## config.mk

```make
export PLATFORM = ihp-sg13g2
export DESIGN_NAME = seq_div_flat
export DESIGN_NICKNAME = d
export VERILOG_FILES = /design/src/rtl/seq_div_if.sv /design/src/rtl/seq_div.sv /design/src/flat_wrapper.sv
export SDC_FILE = /design/constraint.sdc
export NUM_CORES = 1
export LEC_CHECK = 0
export BUFFER_PORTS_ARGS = -buffer_cell sg13g2_buf_2
export CORE_MARGIN = 17
export CORE_UTILIZATION = 31
export DETAILED_ROUTE_END_ITERATION = 7
export GPL_ROUTABILITY_DRIVEN = 1
export PLACE_DENSITY = 0.58
export SYNTH_ARGS = -nofsm -noshare
export SYNTH_HDL_FRONTEND = slang
export SYNTH_SLANG_ARGS = --single-unit
```

## constraint.sdc

```tcl
create_clock -name clk -period 1.54 [get_ports clk]
set_input_delay 0.077 -clock clk [delete_from_list [all_inputs] [get_ports clk]]
set_output_delay 0.077 -clock clk [all_outputs]
set_load 0.05 [all_outputs]
```

## src/rtl/seq_div_if.sv

```systemverilog
// seq_div_if: request/response bundle for the sequential divider.
//   master (requester): drives in_valid/in_dividend/in_divisor and observes in_ready and results.
//   slave (divider):    consumes the request and drives in_ready, out_valid, out_quotient,
//                       out_remainder and out_div_by_zero.
// The dividend and quotient are 2*WIDTH bits wide. The divisor and remainder are WIDTH bits wide.
interface seq_div_if #(parameter int WIDTH = 4);
  logic                 in_valid;
  logic [2*WIDTH-1:0]   in_dividend;
  logic [WIDTH-1:0]     in_divisor;
  logic                 in_ready;
  logic                 out_valid;
  logic [2*WIDTH-1:0]   out_quotient;
  logic [WIDTH-1:0]     out_remainder;
  logic                 out_div_by_zero;

  modport master (
    output in_valid, in_dividend, in_divisor,
    input  in_ready, out_valid, out_quotient, out_remainder, out_div_by_zero
  );

  modport slave (
    input  in_valid, in_dividend, in_divisor,
    output in_ready, out_valid, out_quotient, out_remainder, out_div_by_zero
  );
endinterface

```

## src/rtl/seq_div.sv

```systemverilog
// seq_div: iterative restoring divider with a fixed latency that does not depend on the data.
// It processes one quotient bit per cycle, starting from the dividend MSB.
//   clk  - single clock; all state updates happen on posedge
//   rst  - synchronous, active-high; aborts any request in flight
//   bus  - seq_div_if slave port:
//          in_valid/in_dividend/in_divisor  request; accepted when in_ready=1 (IDLE only)
//          out_valid                        one-cycle pulse in DONE
//          out_quotient/out_remainder       result; held until the next completion
//          out_div_by_zero                  set when the completed request had divisor==0
// Timing: if a request is accepted in cycle k, out_valid is 1 in cycle k+2*WIDTH+1.
// Zero or trivial operands never take an early exit.
module seq_div #(
  parameter int WIDTH = 4
) (
  input  logic     clk,
  input  logic     rst,
  seq_div_if.slave bus
);
  localparam int DW = 2 * WIDTH;
  localparam int CW = $clog2(DW);
  localparam logic [CW-1:0] LAST = CW'(DW - 1);

  typedef enum logic [1:0] {IDLE, CALC, DONE} state_t;

  state_t          state, next_state;
  logic [CW-1:0]   cnt;
  logic [WIDTH:0]  rem;
  logic [DW-1:0]   dvd;
  logic [WIDTH-1:0] dvs;
  logic [DW-1:0]   quo;

  logic [DW-1:0]    q_out;
  logic [WIDTH-1:0] r_out;
  logic             z_out;

  logic [WIDTH:0]   shifted;
  logic [WIDTH:0]   step_rem;
  logic             step_bit;
  logic [DW-1:0]    step_quo;

  // The dividend stays intact and is indexed MSB-first by cnt.
  // This keeps its low bits available for the divide-by-zero remainder.
  always_comb begin
    shifted  = {rem[WIDTH-1:0], dvd[LAST - cnt]};
    step_bit = 1'b0;
    step_rem = shifted;
    if (shifted >= {1'b0, dvs}) begin
      step_bit = 1'b1;
      step_rem = shifted - {1'b0, dvs};
    end
    step_quo = {quo[DW-2:0], step_bit};
  end

  always_ff @(posedge clk) begin
    if (rst) state <= IDLE;
    else     state <= next_state;
  end

  always_comb begin
    next_state   = state;
    bus.in_ready  = 1'b0;
    bus.out_valid = 1'b0;
    case (state)
      IDLE: begin
        bus.in_ready = 1'b1;
        if (bus.in_valid) next_state = CALC;
      end
      CALC: begin
        if (cnt == LAST) next_state = DONE;
      end
      DONE: begin
        bus.out_valid = 1'b1;
        next_state    = IDLE;
      end
      default: next_state = IDLE;
    endcase
  end

  // The result registers are loaded on the final CALC edge, so they are already valid
  // while out_valid is high in DONE. They do not change at any other time.
  always_ff @(posedge clk) begin
    if (rst) begin
      cnt   <= '0;
      rem   <= '0;
      dvd   <= '0;
      dvs   <= '0;
      quo   <= '0;
      q_out <= '0;
      r_out <= '0;
      z_out <= 1'b0;
    end else begin
      case (state)
        IDLE: begin
          if (bus.in_valid) begin
            dvd <= bus.in_dividend;
            dvs <= bus.in_divisor;
            rem <= '0;
            quo <= '0;
            cnt <= '0;
          end
        end
        CALC: begin
          rem <= step_rem;
          quo <= step_quo;
          cnt <= cnt + 1'b1;
          if (cnt == LAST) begin
            if (dvs == '0) begin
              q_out <= '1;
              r_out <= dvd[WIDTH-1:0];
              z_out <= 1'b1;
            end else begin
              q_out <= step_quo;
              r_out <= step_rem[WIDTH-1:0];
              z_out <= 1'b0;
            end
          end
        end
        default: ;
      endcase
    end
  end

  assign bus.out_quotient    = q_out;
  assign bus.out_remainder   = r_out;
  assign bus.out_div_by_zero = z_out;
endmodule

```

## src/flat_wrapper.sv

```systemverilog
// flat-port wrapper written by rule: the top's interface ports become plain ports
module seq_div_flat 
#(
  parameter int WIDTH = 4
)
  (clk, rst, bus_in_valid, bus_in_dividend, bus_in_divisor, bus_in_ready, bus_out_valid, bus_out_quotient, bus_out_remainder, bus_out_div_by_zero);
  seq_div_if #(.WIDTH(WIDTH)) bus_i ();
  input  logic clk;
  input  logic rst;
  input wire logic [$bits(bus_i.in_valid)-1:0] bus_in_valid;
  input wire logic [$bits(bus_i.in_dividend)-1:0] bus_in_dividend;
  input wire logic [$bits(bus_i.in_divisor)-1:0] bus_in_divisor;
  output wire logic [$bits(bus_i.in_ready)-1:0] bus_in_ready;
  output wire logic [$bits(bus_i.out_valid)-1:0] bus_out_valid;
  output wire logic [$bits(bus_i.out_quotient)-1:0] bus_out_quotient;
  output wire logic [$bits(bus_i.out_remainder)-1:0] bus_out_remainder;
  output wire logic [$bits(bus_i.out_div_by_zero)-1:0] bus_out_div_by_zero;
  assign bus_i.in_valid = bus_in_valid;
  assign bus_i.in_dividend = bus_in_dividend;
  assign bus_i.in_divisor = bus_in_divisor;
  assign bus_in_ready = bus_i.in_ready;
  assign bus_out_valid = bus_i.out_valid;
  assign bus_out_quotient = bus_i.out_quotient;
  assign bus_out_remainder = bus_i.out_remainder;
  assign bus_out_div_by_zero = bus_i.out_div_by_zero;
  seq_div #(.WIDTH(WIDTH)) u_core (.clk(clk), .rst(rst), .bus(bus_i));
endmodule
```

==> results of run 1 <==
[timing repair]
action                     in CTS  in global routing
hold buffers                    2                  4
setup buffers                   0                  2
hold endpoints to repair        2                  4
setup endpoints to repair       0                  4
gates resized for setup         0                  0
[cells by family (layout without fill, tap and decap cells)]
group / after synthesis / after routing
xor gates and xnor gates: 2 / 2
other: 1 / 41
and+or+nand+nor: 139 / 139
AOI/OAI and AO/OA: 52 / 52
DFF: 41 / 41
buffers and inverters: 24 / 82
[worst register-to-register path: stages, from the launching register on]
cell and delay (ps):
dfrbpq_1 220, buf_8 100, nand2b_2 100, nand4_1 60, and4_2 220, o21ai_1 130, a22oi_1 170, buf_4 160
nand4_1 120, nand3_1 60
[sequential cells by signal, indices dropped and copies added, names as in the netlist, 2 cells and up]
name and flops:
u_core.bus.out_remainder 4, u_core.rem 4, u_core.cnt 3, u_core.dvs 4, u_core.bus.out_quotient 8, u_core.quo 7, u_core.state 2, u_core.dvd 8
[power by group]
group | switching, mW | internal [mW] | total, mW
sequential | 0.0196 | 1.47 | 1.49
clock | 0.260 | 0.228 | 0.489
combinational | 0.117 | 0.0781 | 0.196
[stage by stage]
stage / area, µm² / total power [mW] / worst slack (ps) / utilization
floorplan: 4270 / 1.64 / 301 / -
global placement: 4550 / 1.69 / 164 / 0.368
detailed placement: 4550 / 1.69 / 108 / 0.368
CTS: 4750 / 2.18 / 87.2 / 0.384
global route: 4830 / 2.26 / 2.72 / 0.391
finish: 4830 / 2.18 / 95.9 / 0.391
[cell usage in the layout (no fill, tap or decap), types with 2 or more instances in the layout]
cell type / count
a21o_1: 8
a21oi_1: 21
a22oi_1: 12
and2_1: 3
and3_1: 2
buf_1: 18
buf_2: 31
buf_4: 10
dfrbpq_1: 41
dlygate4sd3_1: 6
inv_1: 16
nand2_1: 44
nand2_2: 2
nand2b_1: 4
nand2b_2: 4
nand3_1: 8
nand4_1: 10
nor2_1: 30
nor2b_1: 7
nor3_1: 21
o21ai_1: 10
tiehi: 41
xnor2_1: 2
[routing by layer]
metal   global-route usage  wire, µm
Metal2               0.126      4130
Metal3              0.0755      3120
Metal4                   0        71
Metal5                   0         0
[worst paths after layout]
kind | from | endpoint | cells after the start
min reg2reg | u_core.bus.out_div_by_zero$_SDFFE_PP0P_ | u_core.bus.out_div_by_zero$_SDFFE_PP0P_ | 2
max | u_core.cnt[0]$_SDFFE_PP0P_ | u_core.bus.out_remainder[2]$_SDFFE_PP0P_ | 9
max reg2reg | u_core.cnt[0]$_SDFFE_PP0P_ | u_core.bus.out_remainder[2]$_SDFFE_PP0P_ | 9
min | bus_in_dividend[4] | u_core.dvd[4]$_SDFFE_PP0P_ | 3
[final cells by class]
| type | instances | area (µm²) | share of cell area |
|---|---|---|---|
| Inverter | 9 | 49.0 | 0.0101 |
| Tie cell | 41 | 298 | 0.0616 |
| Timing Repair Buffer | 57 | 548 | 0.113 |
| Clock buffer | 9 | 131 | 0.0270 |
| Clock inverter | 7 | 38.1 | 0.00789 |
| Multi-Input combinational cell | 193 | 1760 | 0.364 |
| Sequential cell | 41 | 2010 | 0.416 |
==> flow_summary.rst, run 1 <==
.. list-table::
   :header-rows: 1

   * - Metric
     - Value
   * - First-pass iteration count of the detailed router
     - 4
   * - Number of placed instances, taps included
     - 333
   * - Count of mapped cells out of synthesis
     - 259
   * - Share of Yosys cell area claimed by the top area cell type
     - 0.505
   * - Drt initial violations
     - 88
   * - Max-fanout violation count
     - 0
   * - Class of the tightest hold or removal check
     - in -> reg
   * - Root Driver
     - buf_4
   * - Synth Flop Type
     - dfrbpq_1
   * - Number of nets at the end of the flow
     - 367
   * - Die outline height
     - 147 µm
   * - Family with the most delay on the worst path
     - simple AND/OR/NAND/NOR gates
   * - Largest voltage drop on the vdd net
     - 0.00258 V
   * - Dpl hpwl
     - 5.63 mm
   * - Critical-path top delay cell
     - dfrbpq_1
   * - Clock tree from TritonCTS
     - done
   * - Core outline area
     - 0.0124 mm²
   * - Number of buffers inserted by port buffering
     - 29
   * - Status
     - finished, final reports clean
   * - Clock insertion delay at the later pin of the skew report
     - 240 ps
   * - Leakage
     - 484 nW
   * - Via density
     - 5.49
   * - Category of the critical setup timing path
     - reg -> reg
   * - Drc violations
     - 0
   * - Most frequently used cell type in the post-synthesis netlist
     - nand2_1
   * - Most area-hungry cell type in the Yosys netlist
     - dfrbpq_1
   * - Largest net degree at the start of global routing
     - 9
   * - Ratio of cells with drive above 1 in the final layout
     - 0.140
   * - Final instance count without filler cells
     - 357
   * - Number of antenna violations at the first check in global routing
     - 0
   * - All-layer global routing usage
     - 0.0490
   * - GR Overflow Total
     - 0
   * - Maximum root-to-sink buffer count
     - 2
   * - Setup TNS Final
     - 0 ps
   * - Number of pins exceeding their max-slew limit in the final report
     - 0
   * - Clock slew seen by the registers of the worst setup and hold paths
     - 40 ps
   * - First-pass GRT wire length
     - 11.9 mm
   * - XOR/XNOR share of the synthesized area
     - 0.00729
   * - Sinks on the clock net
     - 41
   * - Slack of the worst reg-to-reg path
     - 100 ps
   * - Starting Density
     - 0.322
   * - Count of max-cap constraint violations
     - 0
   * - Top-level port count
     - 30
   * - Routed length per instance
     - 20.5 µm
   * - Data required time of the worst path
     - 1660 ps
   * - Critical Path AT
     - 1560 ps
   * - Filler Cell Count
     - 807
   * - Combinational family with the most area after synthesis
     - simple AND/OR/NAND/NOR gates
   * - Crit-path most repeated cell
     - nand4_1
   * - Area enclosed by the die boundary
     - 0.0217 mm²
   * - Placement row count
     - 29
   * - Die width
     - 147 µm
   * - Proportion of synthesized area in mux cells
     - 0
   * - Ys Warns
     - 1
   * - Number of hold-slack violations in the final timing report
     - 0
   * - H-Tree Level Count
     - 3
   * - Synthesized area
     - 0.00398 mm²
   * - Growth of design area from synthesis to finish
     - 21.4%
   * - Synthesized area per cell
     - 15.4 µm²
   * - Maximum fanout along the worst path
     - 8
   * - Number of library cell types mapped by synthesis
     - 28
   * - Compound-gate portion of the synthesized area
     - 0.133
   * - Diodes inserted
     - 0
   * - Ratio of final minimum period to clock period
     - 0.938
   * - Slew margin rel.
     - 0.885
   * - Simple-gate share of the synthesized area
     - 0.302
   * - Clock buffer count from CTS
     - 9
   * - Routability congestion estimate
     - 0.455
   * - Synthesized flop and latch total
     - 41
   * - Via count of the routed design
     - 1959
   * - Share of synthesized area occupied by flip-flops and latches
     - 0.505
   * - Antenna-violating nets left
     - 0
   * - Startpoint types
     - flop
   * - Biggest area contributors in the synthesized netlist
     - dfrbpq_1 50%, nand2_1 8.0%, nor2_1 5.5%
   * - Time the worst path needs with I/O delays and setup
     - 1440 ps
   * - Setup violation total in the final timing report
     - 0
   * - Total routed wirelength
     - 7.32 mm
   * - Combined buffer and inverter count along the critical path
     - 2
   * - Vias in the first global route
     - 1978
   * - Most frequent cells after synthesis
     - 44 x nand2_1, 41 x dfrbpq_1, 30 x nor2_1
   * - PD cells
     - 450 mW/mm²
   * - Worst Max-Slew Pin Slew
     - 288 ps
   * - Fin Clk Skew
     - 5.60 ps
   * - Achievable clock frequency
     - 692 MHz
   * - Unrepaired setup endpoints after global routing
     - no
   * - Worst-path cell chain
     - buf_8 -> nand2b_2 -> nand4_1 -> and4_2 -> o21ai_1 -> a22oi_1 -> buf_4 -> nand4_1 -> nand3_1
   * - CP Capture Type
     - flop
   * - Tap Count
     - 0
   * - Hold WS
     - 14.9 ps
   * - Delay of the slowest cell on the worst path
     - 220 ps
Power figures use the tool's default switching activity.
==> run 2, diff against run 1 <==
Settings changed: CORE_UTILIZATION 31 to 52, PLACE_DENSITY 0.58 to 0.84.
==> run 2 against run 1 <==
Effect of this change: die area down 32%; clock power shrank 4.3%; count of clock-buffer cells in the layout stayed put; clock skew is 1.4 ps lower; core utilization is 26 points higher; worst hold slack gained 9.4 ps; critical path depth did not move; combinational power decreased by 8%; flip-flop and latch count unchanged; design area is 2.0% lower; largest cell class unchanged.
==> flow_summary.rst, run 2 (same netlist as run 1, synthesis figures left out) <==
.. list-table::
   :header-rows: 1

   * - Metric
     - Value
   * - Most frequent standard cell in the layout excluding fill and tap cells
     - nand2_1 (unchanged)
   * - Dpl hpwl
     - 5.56 mm (was 5.63 mm)
   * - FF-to-FF End
     - u_core.rem[2]$_SDFFE_PP0P_ (was u_core.bus.out_remainder[2]$_SDFFE_PP0P_)
   * - Highest-count cells in the layout ignoring fill and taps
     - 44 x nand2_1, 41 x tiehi, 40 x dfrbpq_1, 30 x nor2_1, 30 x buf_2 (was 44 x nand2_1, 41 x dfrbpq_1, 41 x tiehi, 31 x buf_2, 30 x nor2_1)
   * - Depth of the worst hold-timing path
     - 3 (unchanged)
   * - Slew margin rel.
     - 0.889 (was 0.885)
   * - Clock slew seen by the registers of the worst setup and hold paths
     - 40 ps (about the same)
   * - Crit-path most repeated cell
     - nand4_1 (unchanged)
   * - First-pass iteration count of the detailed router
     - 4 (unchanged)
   * - Core outline area
     - 0.00722 mm² (was 0.0124 mm²)
   * - Delay of the slowest cell on the worst path
     - 230 ps (was 220 ps)
   * - Growth of design area from synthesis to finish
     - 19.0% (was 21.4%)
   * - Leakage
     - 172 nW (was 484 nW)
   * - Number of nets at the end of the flow
     - 361 (was 367)
   * - Starting Density
     - 0.551 (was 0.322)
   * - Clock insertion delay at the later pin of the skew report
     - 220 ps (was 240 ps)
   * - Number of antenna violations at the first check in global routing
     - 0 (unchanged)
   * - Startpoint types
     - flop (unchanged)
   * - Die outline height
     - 121 µm (was 147 µm)
   * - Fin Clk Skew
     - 4.19 ps (was 5.60 ps)
   * - Via density
     - 5.70 (was 5.49)
   * - Clock buffer count from CTS
     - 9 (unchanged)
   * - Maximum root-to-sink buffer count
     - 2 (unchanged)
   * - Critical-path top delay cell
     - dfrbpq_2 (was dfrbpq_1)
   * - Die width
     - 121 µm (was 147 µm)
   * - Power, Total
     - 2.14 mW (was 2.18 mW)
   * - Clock network power share
     - 0.218 (was 0.225)
   * - First-pass GRT wire length
     - 11.6 mm (was 11.9 mm)
   * - Sw Pwr
     - 0.373 mW (was 0.398 mW)
   * - Worst-path cell chain
     - buf_2 -> nand2_1 -> nand4_1 -> and4_2 -> o21ai_1 -> a22oi_1 -> buf_4 -> nand4_1 -> nand3_1 (was buf_8 -> nand2b_2 -> nand4_1 -> and4_2 -> o21ai_1 -> a22oi_1 -> buf_4 -> nand4_1 -> nand3_1)
   * - Filler Cell Count
     - 383 (was 807)
   * - Maximum fanout along the worst path
     - 8 (unchanged)
   * - CP Capture Type
     - flop (unchanged)
   * - Drt initial violations
     - 159 (was 88)
   * - Clock tree from TritonCTS
     - done (unchanged)
   * - Max-fanout violation count
     - 0 (unchanged)
   * - Routability congestion estimate
     - 0.508 (was 0.455)
   * - GR Overflow Total
     - 0 (unchanged)
   * - Setup TNS Final
     - 0 ps (unchanged)
   * - PD cells
     - 452 mW/mm² (was 450 mW/mm²)
   * - Drc violations
     - 0 (unchanged)
   * - Ratio of final minimum period to clock period
     - 0.936 (was 0.938)
   * - Area enclosed by the die boundary
     - 0.0148 mm² (was 0.0217 mm²)
   * - DR WL Metal4
     - 395 µm (was 71 µm)
   * - Portion of total power attributed to sequential cells
     - 0.697 (was 0.685)
   * - Design internal power
     - 1.77 mW (was 1.78 mW)
   * - Placement row count
     - 22 (was 29)
   * - Hold WS
     - 24.4 ps (was 14.9 ps)
   * - Ratio of cells with drive above 1 in the final layout
     - 0.140 (about the same)
   * - Number of buffers inserted by port buffering
     - 29 (unchanged)
   * - Total Metal3 wirelength after detailed routing
     - 2.97 mm (was 3.12 mm)
   * - Setup ws final
     - 98.0 ps (was 95.9 ps)
   * - Sinks on the clock net
     - 41 (unchanged)
   * - Setup violation total in the final timing report
     - 0 (unchanged)
   * - Data required time of the worst path
     - 1640 ps (was 1660 ps)
   * - Cell area reported after detailed placement
     - 0.00453 mm² (was 0.00455 mm²)
   * - Class of the tightest hold or removal check
     - in -> reg (unchanged)
   * - Source of the worst hold timing path
     - bus_in_divisor[0] (was bus_in_dividend[4])
   * - Slack of the worst reg-to-reg path
     - 100 ps (about the same)
   * - Routed length per instance
     - 20.1 µm (was 20.5 µm)
   * - Number of hold-slack violations in the final timing report
     - 0 (unchanged)
   * - Cell depth of the worst flop-to-flop path
     - 9 (unchanged)
   * - Time the worst path needs with I/O delays and setup
     - 1440 ps (about the same)
   * - Largest net degree at the start of global routing
     - 9 (unchanged)
   * - Worst-case hold path end point
     - u_core.dvs[0]$_SDFFE_PP0P_ (was u_core.dvd[4]$_SDFFE_PP0P_)
   * - H-Tree Level Count
     - 3 (unchanged)
   * - Cell area after layout
     - 0.00474 mm² (was 0.00483 mm²)
   * - Largest voltage drop on the vdd net
     - 0.00760 V (was 0.00258 V)
   * - Root Driver
     - buf_4 (unchanged)
   * - Unrepaired setup endpoints after global routing
     - no (unchanged)
   * - Total routed wirelength
     - 7.05 mm (was 7.32 mm)
   * - Vias in the first global route
     - 2015 (was 1978)
   * - Achievable clock frequency
     - 693 MHz (was 692 MHz)
   * - Highest metal layer with signal wires
     - Metal4 (unchanged)
   * - Count of max-cap constraint violations
     - 0 (unchanged)
   * - Status
     - finished, final reports clean (unchanged)
   * - Worst Max-Slew Pin Slew
     - 278 ps (was 288 ps)
   * - Sum of routed wire segments on Metal2
     - 3.69 mm (was 4.13 mm)
   * - Category of the critical setup timing path
     - reg -> reg (unchanged)
   * - Place WS
     - 51.8 ps (was 108 ps)
   * - All-layer global routing usage
     - 0.0711 (was 0.0490)
   * - Diodes inserted
     - 0 (unchanged)
   * - Top-level port count
     - 30 (unchanged)
   * - Proportion of total power due to net switching
     - 0.174 (was 0.183)
   * - Critical Path AT
     - 1540 ps (was 1560 ps)
   * - Via count of the routed design
     - 2000 (was 1959)
   * - Post-CTS Setup Bufs
     - 0 (unchanged)
   * - Reg2reg start
     - u_core.cnt[0]$_SDFFE_PP0P_ (unchanged)
   * - Tap Count
     - 0 (unchanged)
   * - Number of pins exceeding their max-slew limit in the final report
     - 0 (unchanged)
   * - Logic pwr share
     - 0.085 (was 0.090)
   * - Antenna-violating nets left
     - 0 (unchanged)
## run 2: worst max-delay path by stage
stage,startpoint,endpoint
floorplan,u_core.cnt[0]$_SDFFE_PP0P_,u_core.bus.out_remainder[1]$_SDFFE_PP0P_
global placement,u_core.cnt[0]$_SDFFE_PP0P_,u_core.bus.out_remainder[1]$_SDFFE_PP0P_
detailed placement,u_core.cnt[0]$_SDFFE_PP0P_,u_core.rem[2]$_SDFFE_PP0P_
CTS,u_core.cnt[0]$_SDFFE_PP0P_,u_core.rem[2]$_SDFFE_PP0P_
global route,u_core.cnt[0]$_SDFFE_PP0P_,u_core.bus.out_remainder[0]$_SDFFE_PP0P_
finish,u_core.cnt[0]$_SDFFE_PP0P_,u_core.rem[2]$_SDFFE_PP0P_
## run 2: power by group through the flow
| stage | Combinational [mW] | Sequential (mW) | Clock [mW] |
|---|---|---|---|
| 3_5_place_dp | 0.170 | 1.51 | 0 |
| 6_report | 0.181 | 1.49 | 0.468 |
| 4_1_cts | 0.172 | 1.49 | 0.488 |
| 2_1_floorplan | 0.132 | 1.50 | 0 |
| 3_3_place_gp | 0.165 | 1.51 | 0 |
| 5_1_grt | 0.204 | 1.49 | 0.541 |
## run 2: routing by layer
layer,global-route usage,vias to the layer above
Metal1,-,1059
Metal2,0.187,878
Metal3,0.105,63
Metal4,0.00226,0
Metal5,0,-
## run 2: layout make-up
| cell class | instances | area, µm² | share of cell area |
|---|---|---|---|
| clock buffers | 9 | 131 | 0.0276 |
| repair buffers | 51 | 450 | 0.0950 |
| flip-flops and latches | 41 | 2010 | 0.425 |
| inverters | 9 | 49.0 | 0.0103 |
| multi-input cells | 193 | 1760 | 0.372 |
| clock inverters | 7 | 38.1 | 0.00805 |
| tie cells | 41 | 298 | 0.0628 |
## run 2: through the flow
| stage | std cells | util |
|---|---|---|
| 2_1_floorplan | 299 | - |
| 3_3_place_gp | 333 | 0.626 |
| 3_5_place_dp | 333 | 0.626 |
| 4_1_cts | 349 | 0.650 |
| 5_1_grt | 351 | 0.655 |
| 6_report | 351 | 0.655 |
## run 2: repair_timing
item	CTS	global route
endpoints found under the hold margin	0	2
hold buffers	0	2
setup endpoints to repair	0	7
gates resized for setup	0	3
## run 2: critical path, delay by kind of cell (launching register included)
family,cells,cell delay (ps)
AOI/OAI and AO/OA,2,260
buffers and inverters,2,280
DFF,1,230
and+or+nand+nor,5,550
==> run 3, diff against run 2 <==
Settings changed: CELL_PAD_IN_SITES_DETAIL_PLACEMENT set to 0, CELL_PAD_IN_SITES_GLOBAL_PLACEMENT set to 1, CORE_ASPECT_RATIO set to 1.75, CORE_MARGIN 17 to not set, CORE_UTILIZATION 52 to 45, PLACE_DENSITY 0.84 to 0.9.
==> run 3 against run 2 <==
Effect of this change: power grew 0.94%; die area grew 15%; count of clock-buffer cells in the layout did not move; cell count up 2.3%; sequential power about the same; global-route usage shrank 0.92 points; largest power group unchanged; maximum frequency is 2.5% higher.
==> flow_summary.rst, run 3 (same netlist as run 1, synthesis figures left out) <==
.. list-table::
   :header-rows: 1

   * - Metric
     - Value
   * - Reg2reg start
     - u_core.cnt[0]$_SDFFE_PP0P_ (unchanged)
   * - GR Overflow Total
     - 0 (unchanged)
   * - First-pass iteration count of the detailed router
     - 4 (unchanged)
   * - Number of buffers inserted by port buffering
     - 29 (unchanged)
   * - Class of the tightest hold or removal check
     - in -> reg (unchanged)
   * - Leakage
     - 249 nW (was 172 nW)
   * - Data required time of the worst path
     - 1660 ps (was 1640 ps)
   * - Number of antenna violations at the first check in global routing
     - 0 (unchanged)
   * - Largest net degree at the start of global routing
     - 9 (unchanged)
   * - Core outline area
     - 0.00853 mm² (was 0.00722 mm²)
   * - Highest-count cells in the layout ignoring fill and taps
     - 44 x nand2_1, 41 x tiehi, 40 x dfrbpq_1, 30 x nor2_1, 30 x buf_2 (unchanged)
   * - Time the worst path needs with I/O delays and setup
     - 1410 ps (was 1440 ps)
   * - Maximum root-to-sink buffer count
     - 2 (unchanged)
   * - Starting Density
     - 0.466 (was 0.551)
   * - Ratio of cells with drive above 1 in the final layout
     - 0.134 (was 0.140)
   * - Drt initial violations
     - 115 (was 159)
   * - Setup TNS Final
     - 0 ps (unchanged)
   * - Design internal power
     - 1.77 mW (about the same)
   * - Placement row count
     - 32 (was 22)
   * - Ratio of final minimum period to clock period
     - 0.913 (was 0.936)
   * - Cell depth of the worst flop-to-flop path
     - 10 (was 9)
   * - Total routed wirelength
     - 6.78 mm (was 7.05 mm)
   * - Routed length per instance
     - 18.9 µm (was 20.1 µm)
   * - Category of the critical setup timing path
     - reg -> reg (unchanged)
   * - Filler Cell Count
     - 497 (was 383)
   * - Top-level port count
     - 30 (unchanged)
   * - Die width
     - 106 µm (was 121 µm)
   * - Via count of the routed design
     - 1997 (was 2000)
   * - Maximum fanout along the worst path
     - 8 (unchanged)
   * - Final core utilization
     - 0.565 (was 0.655)
   * - Slew margin rel.
     - 0.897 (was 0.889)
   * - All-layer global routing usage
     - 0.0619 (was 0.0711)
   * - Count of max-cap constraint violations
     - 0 (unchanged)
   * - Most frequent standard cell in the layout excluding fill and tap cells
     - nand2_1 (unchanged)
   * - Tap Count
     - 0 (unchanged)
   * - Antenna-violating nets left
     - 0 (unchanged)
   * - Max-fanout violation count
     - 0 (unchanged)
   * - CP Capture Type
     - flop (unchanged)
   * - Slack of the worst reg-to-reg path
     - 130 ps (was 100 ps)
   * - Logic pwr share
     - 0.087 (was 0.085)
   * - Worst-path cell chain
     - buf_1 -> nand2_1 -> nand4_1 -> and4_2 -> o21ai_1 -> a22oi_1 -> buf_1 -> buf_1 -> nand4_1 -> nand3_1 (was buf_2 -> nand2_1 -> nand4_1 -> and4_2 -> o21ai_1 -> a22oi_1 -> buf_4 -> nand4_1 -> nand3_1)
   * - Dpl hpwl
     - 5.36 mm (was 5.56 mm)
   * - PD cells
     - 448 mW/mm² (was 452 mW/mm²)
   * - Startpoint types
     - flop (unchanged)
   * - First-pass GRT wire length
     - 11.5 mm (was 11.6 mm)
   * - Portion of total power attributed to sequential cells
     - 0.690 (was 0.697)
   * - Area enclosed by the die boundary
     - 0.0169 mm² (was 0.0148 mm²)
   * - Vias in the first global route
     - 2001 (was 2015)
   * - Via density
     - 5.56 (was 5.70)
   * - Drc violations
     - 0 (unchanged)
   * - Source of the worst hold timing path
     - bus_in_divisor[2] (was bus_in_divisor[0])
   * - Crit-path most repeated cell
     - buf_1 (was nand4_1)
   * - Clock tree from TritonCTS
     - done (unchanged)
   * - Largest voltage drop on the vdd net
     - 0.00841 V (was 0.00760 V)
   * - Critical Path AT
     - 1520 ps (was 1540 ps)
   * - Number of hold-slack violations in the final timing report
     - 0 (unchanged)
   * - Unrepaired setup endpoints after global routing
     - no (unchanged)
   * - Clock network power share
     - 0.223 (was 0.218)
   * - Worst-case hold path end point
     - u_core.dvs[2]$_SDFFE_PP0P_ (was u_core.dvs[0]$_SDFFE_PP0P_)
   * - FF/Latch Area
     - 0.00201 mm² (unchanged)
   * - Clock buffer count from CTS
     - 9 (unchanged)
   * - Sinks on the clock net
     - 41 (unchanged)
   * - Worst Max-Slew Pin Slew
     - 259 ps (was 278 ps)
   * - Number of nets at the end of the flow
     - 369 (was 361)
   * - Status
     - finished, final reports clean (unchanged)
   * - Fin Clk Skew
     - 4.20 ps (was 4.19 ps)
   * - Depth of the worst hold-timing path
     - 3 (unchanged)
   * - Achievable clock frequency
     - 711 MHz (was 693 MHz)
   * - Clock slew seen by the registers of the worst setup and hold paths
     - 50 ps (was 40 ps)
   * - Die outline height
     - 159 µm (was 121 µm)
   * - Critical-path top delay cell
     - dfrbpq_2 (unchanged)
   * - Diodes inserted
     - 0 (unchanged)
   * - Growth of design area from synthesis to finish
     - 21.1% (was 19.0%)
   * - Sw Pwr
     - 0.387 mW (was 0.373 mW)
   * - Setup violation total in the final timing report
     - 0 (unchanged)
   * - FF-to-FF End
     - u_core.rem[1]$_SDFFE_PP0P_ (was u_core.rem[2]$_SDFFE_PP0P_)
   * - Clock insertion delay at the later pin of the skew report
     - 240 ps (was 220 ps)
   * - Proportion of total power due to net switching
     - 0.179 (was 0.174)
   * - H-Tree Level Count
     - 3 (unchanged)
   * - Routability congestion estimate
     - 0.464 (was 0.508)
   * - Number of pins exceeding their max-slew limit in the final report
     - 0 (unchanged)
   * - Root Driver
     - buf_4 (unchanged)
   * - Delay of the slowest cell on the worst path
     - 230 ps (about the same)
   * - Multi-input combinational cell area
     - 0.00176 mm² (unchanged)
[run 3: worst max-delay path: cells and delay by family, from the launching register on]
kind | cells | cell delay (ps)
AO/OA/AOI/OAI | 2 | 270
flip-flops | 1 | 230
AND/OR/NAND/NOR | 5 | 520
buffers and inverters | 3 | 270
[run 3: how the worst max path moves through the flow]
stage | startpoint | endpoint | slack, ps
after floorplan | u_core.cnt[0]$_SDFFE_PP0P_ | u_core.bus.out_remainder[1]$_SDFFE_PP0P_ | 300
after global placement | u_core.cnt[0]$_SDFFE_PP0P_ | u_core.bus.out_remainder[1]$_SDFFE_PP0P_ | 140
after detailed placement | u_core.cnt[0]$_SDFFE_PP0P_ | u_core.bus.out_remainder[1]$_SDFFE_PP0P_ | 60
after CTS | u_core.cnt[0]$_SDFFE_PP0P_ | u_core.bus.out_remainder[1]$_SDFFE_PP0P_ | 50
after global routing | u_core.cnt[0]$_SDFFE_PP0P_ | u_core.bus.out_remainder[2]$_SDFFE_PP0P_ | 20
final | u_core.cnt[0]$_SDFFE_PP0P_ | u_core.rem[1]$_SDFFE_PP0P_ | 130
[run 3: power groups by stage]
stage / Sequential [mW] / Combinational (mW) / Clock (mW)
final: 1.49 / 0.187 / 0.483
after global routing: 1.49 / 0.212 / 0.538
after CTS: 1.49 / 0.178 / 0.494
after detailed placement: 1.51 / 0.169 / 0
after global placement: 1.51 / 0.167 / 0
after floorplan: 1.50 / 0.132 / 0
[run 3: routing by layer]
layer | vias up | share of wire | wire length (µm) | GRT usage
Metal2 | 874 | 0.57 | 3860 | 0.171
Metal5 | - | 0 | 0 | 0
Metal1 | 1074 | - | - | -
Metal3 | 49 | 0.38 | 2600 | 0.0845
Metal4 | 0 | 0.048 | 326 | 0.00110
[run 3: what timing repair did]
action | 4_1_cts | 5_1_grt
hold buffers | 6 | 0
setup buffers | 0 | 3
gates resized for setup | 0 | 2
setup endpoints to repair | 0 | 5
hold endpoints to repair | 6 | 0
[run 3: layout make-up]
cell class / instances / area share
Sequential cell: 41 / 0.417
Multi-Input combinational cell: 193 / 0.365
Timing Repair Buffer: 59 / 0.111
Tie cell: 41 / 0.0617
Clock buffer: 9 / 0.0271
Inverter: 9 / 0.0102
Clock inverter: 7 / 0.00790
[run 3: per-stage QoR]
step	power (mW)	area, µm²	hold WS [ps]	setup slack, ps	instances
floorplan	1.64	4270	142	301	299
global placement	1.68	4530	248	141	334
detailed placement	1.68	4530	250	59.4	334
CTS	2.16	4800	0.808	46.1	356
global route	2.24	4820	0.555	18.2	359
finish	2.16	4820	11.3	133	359
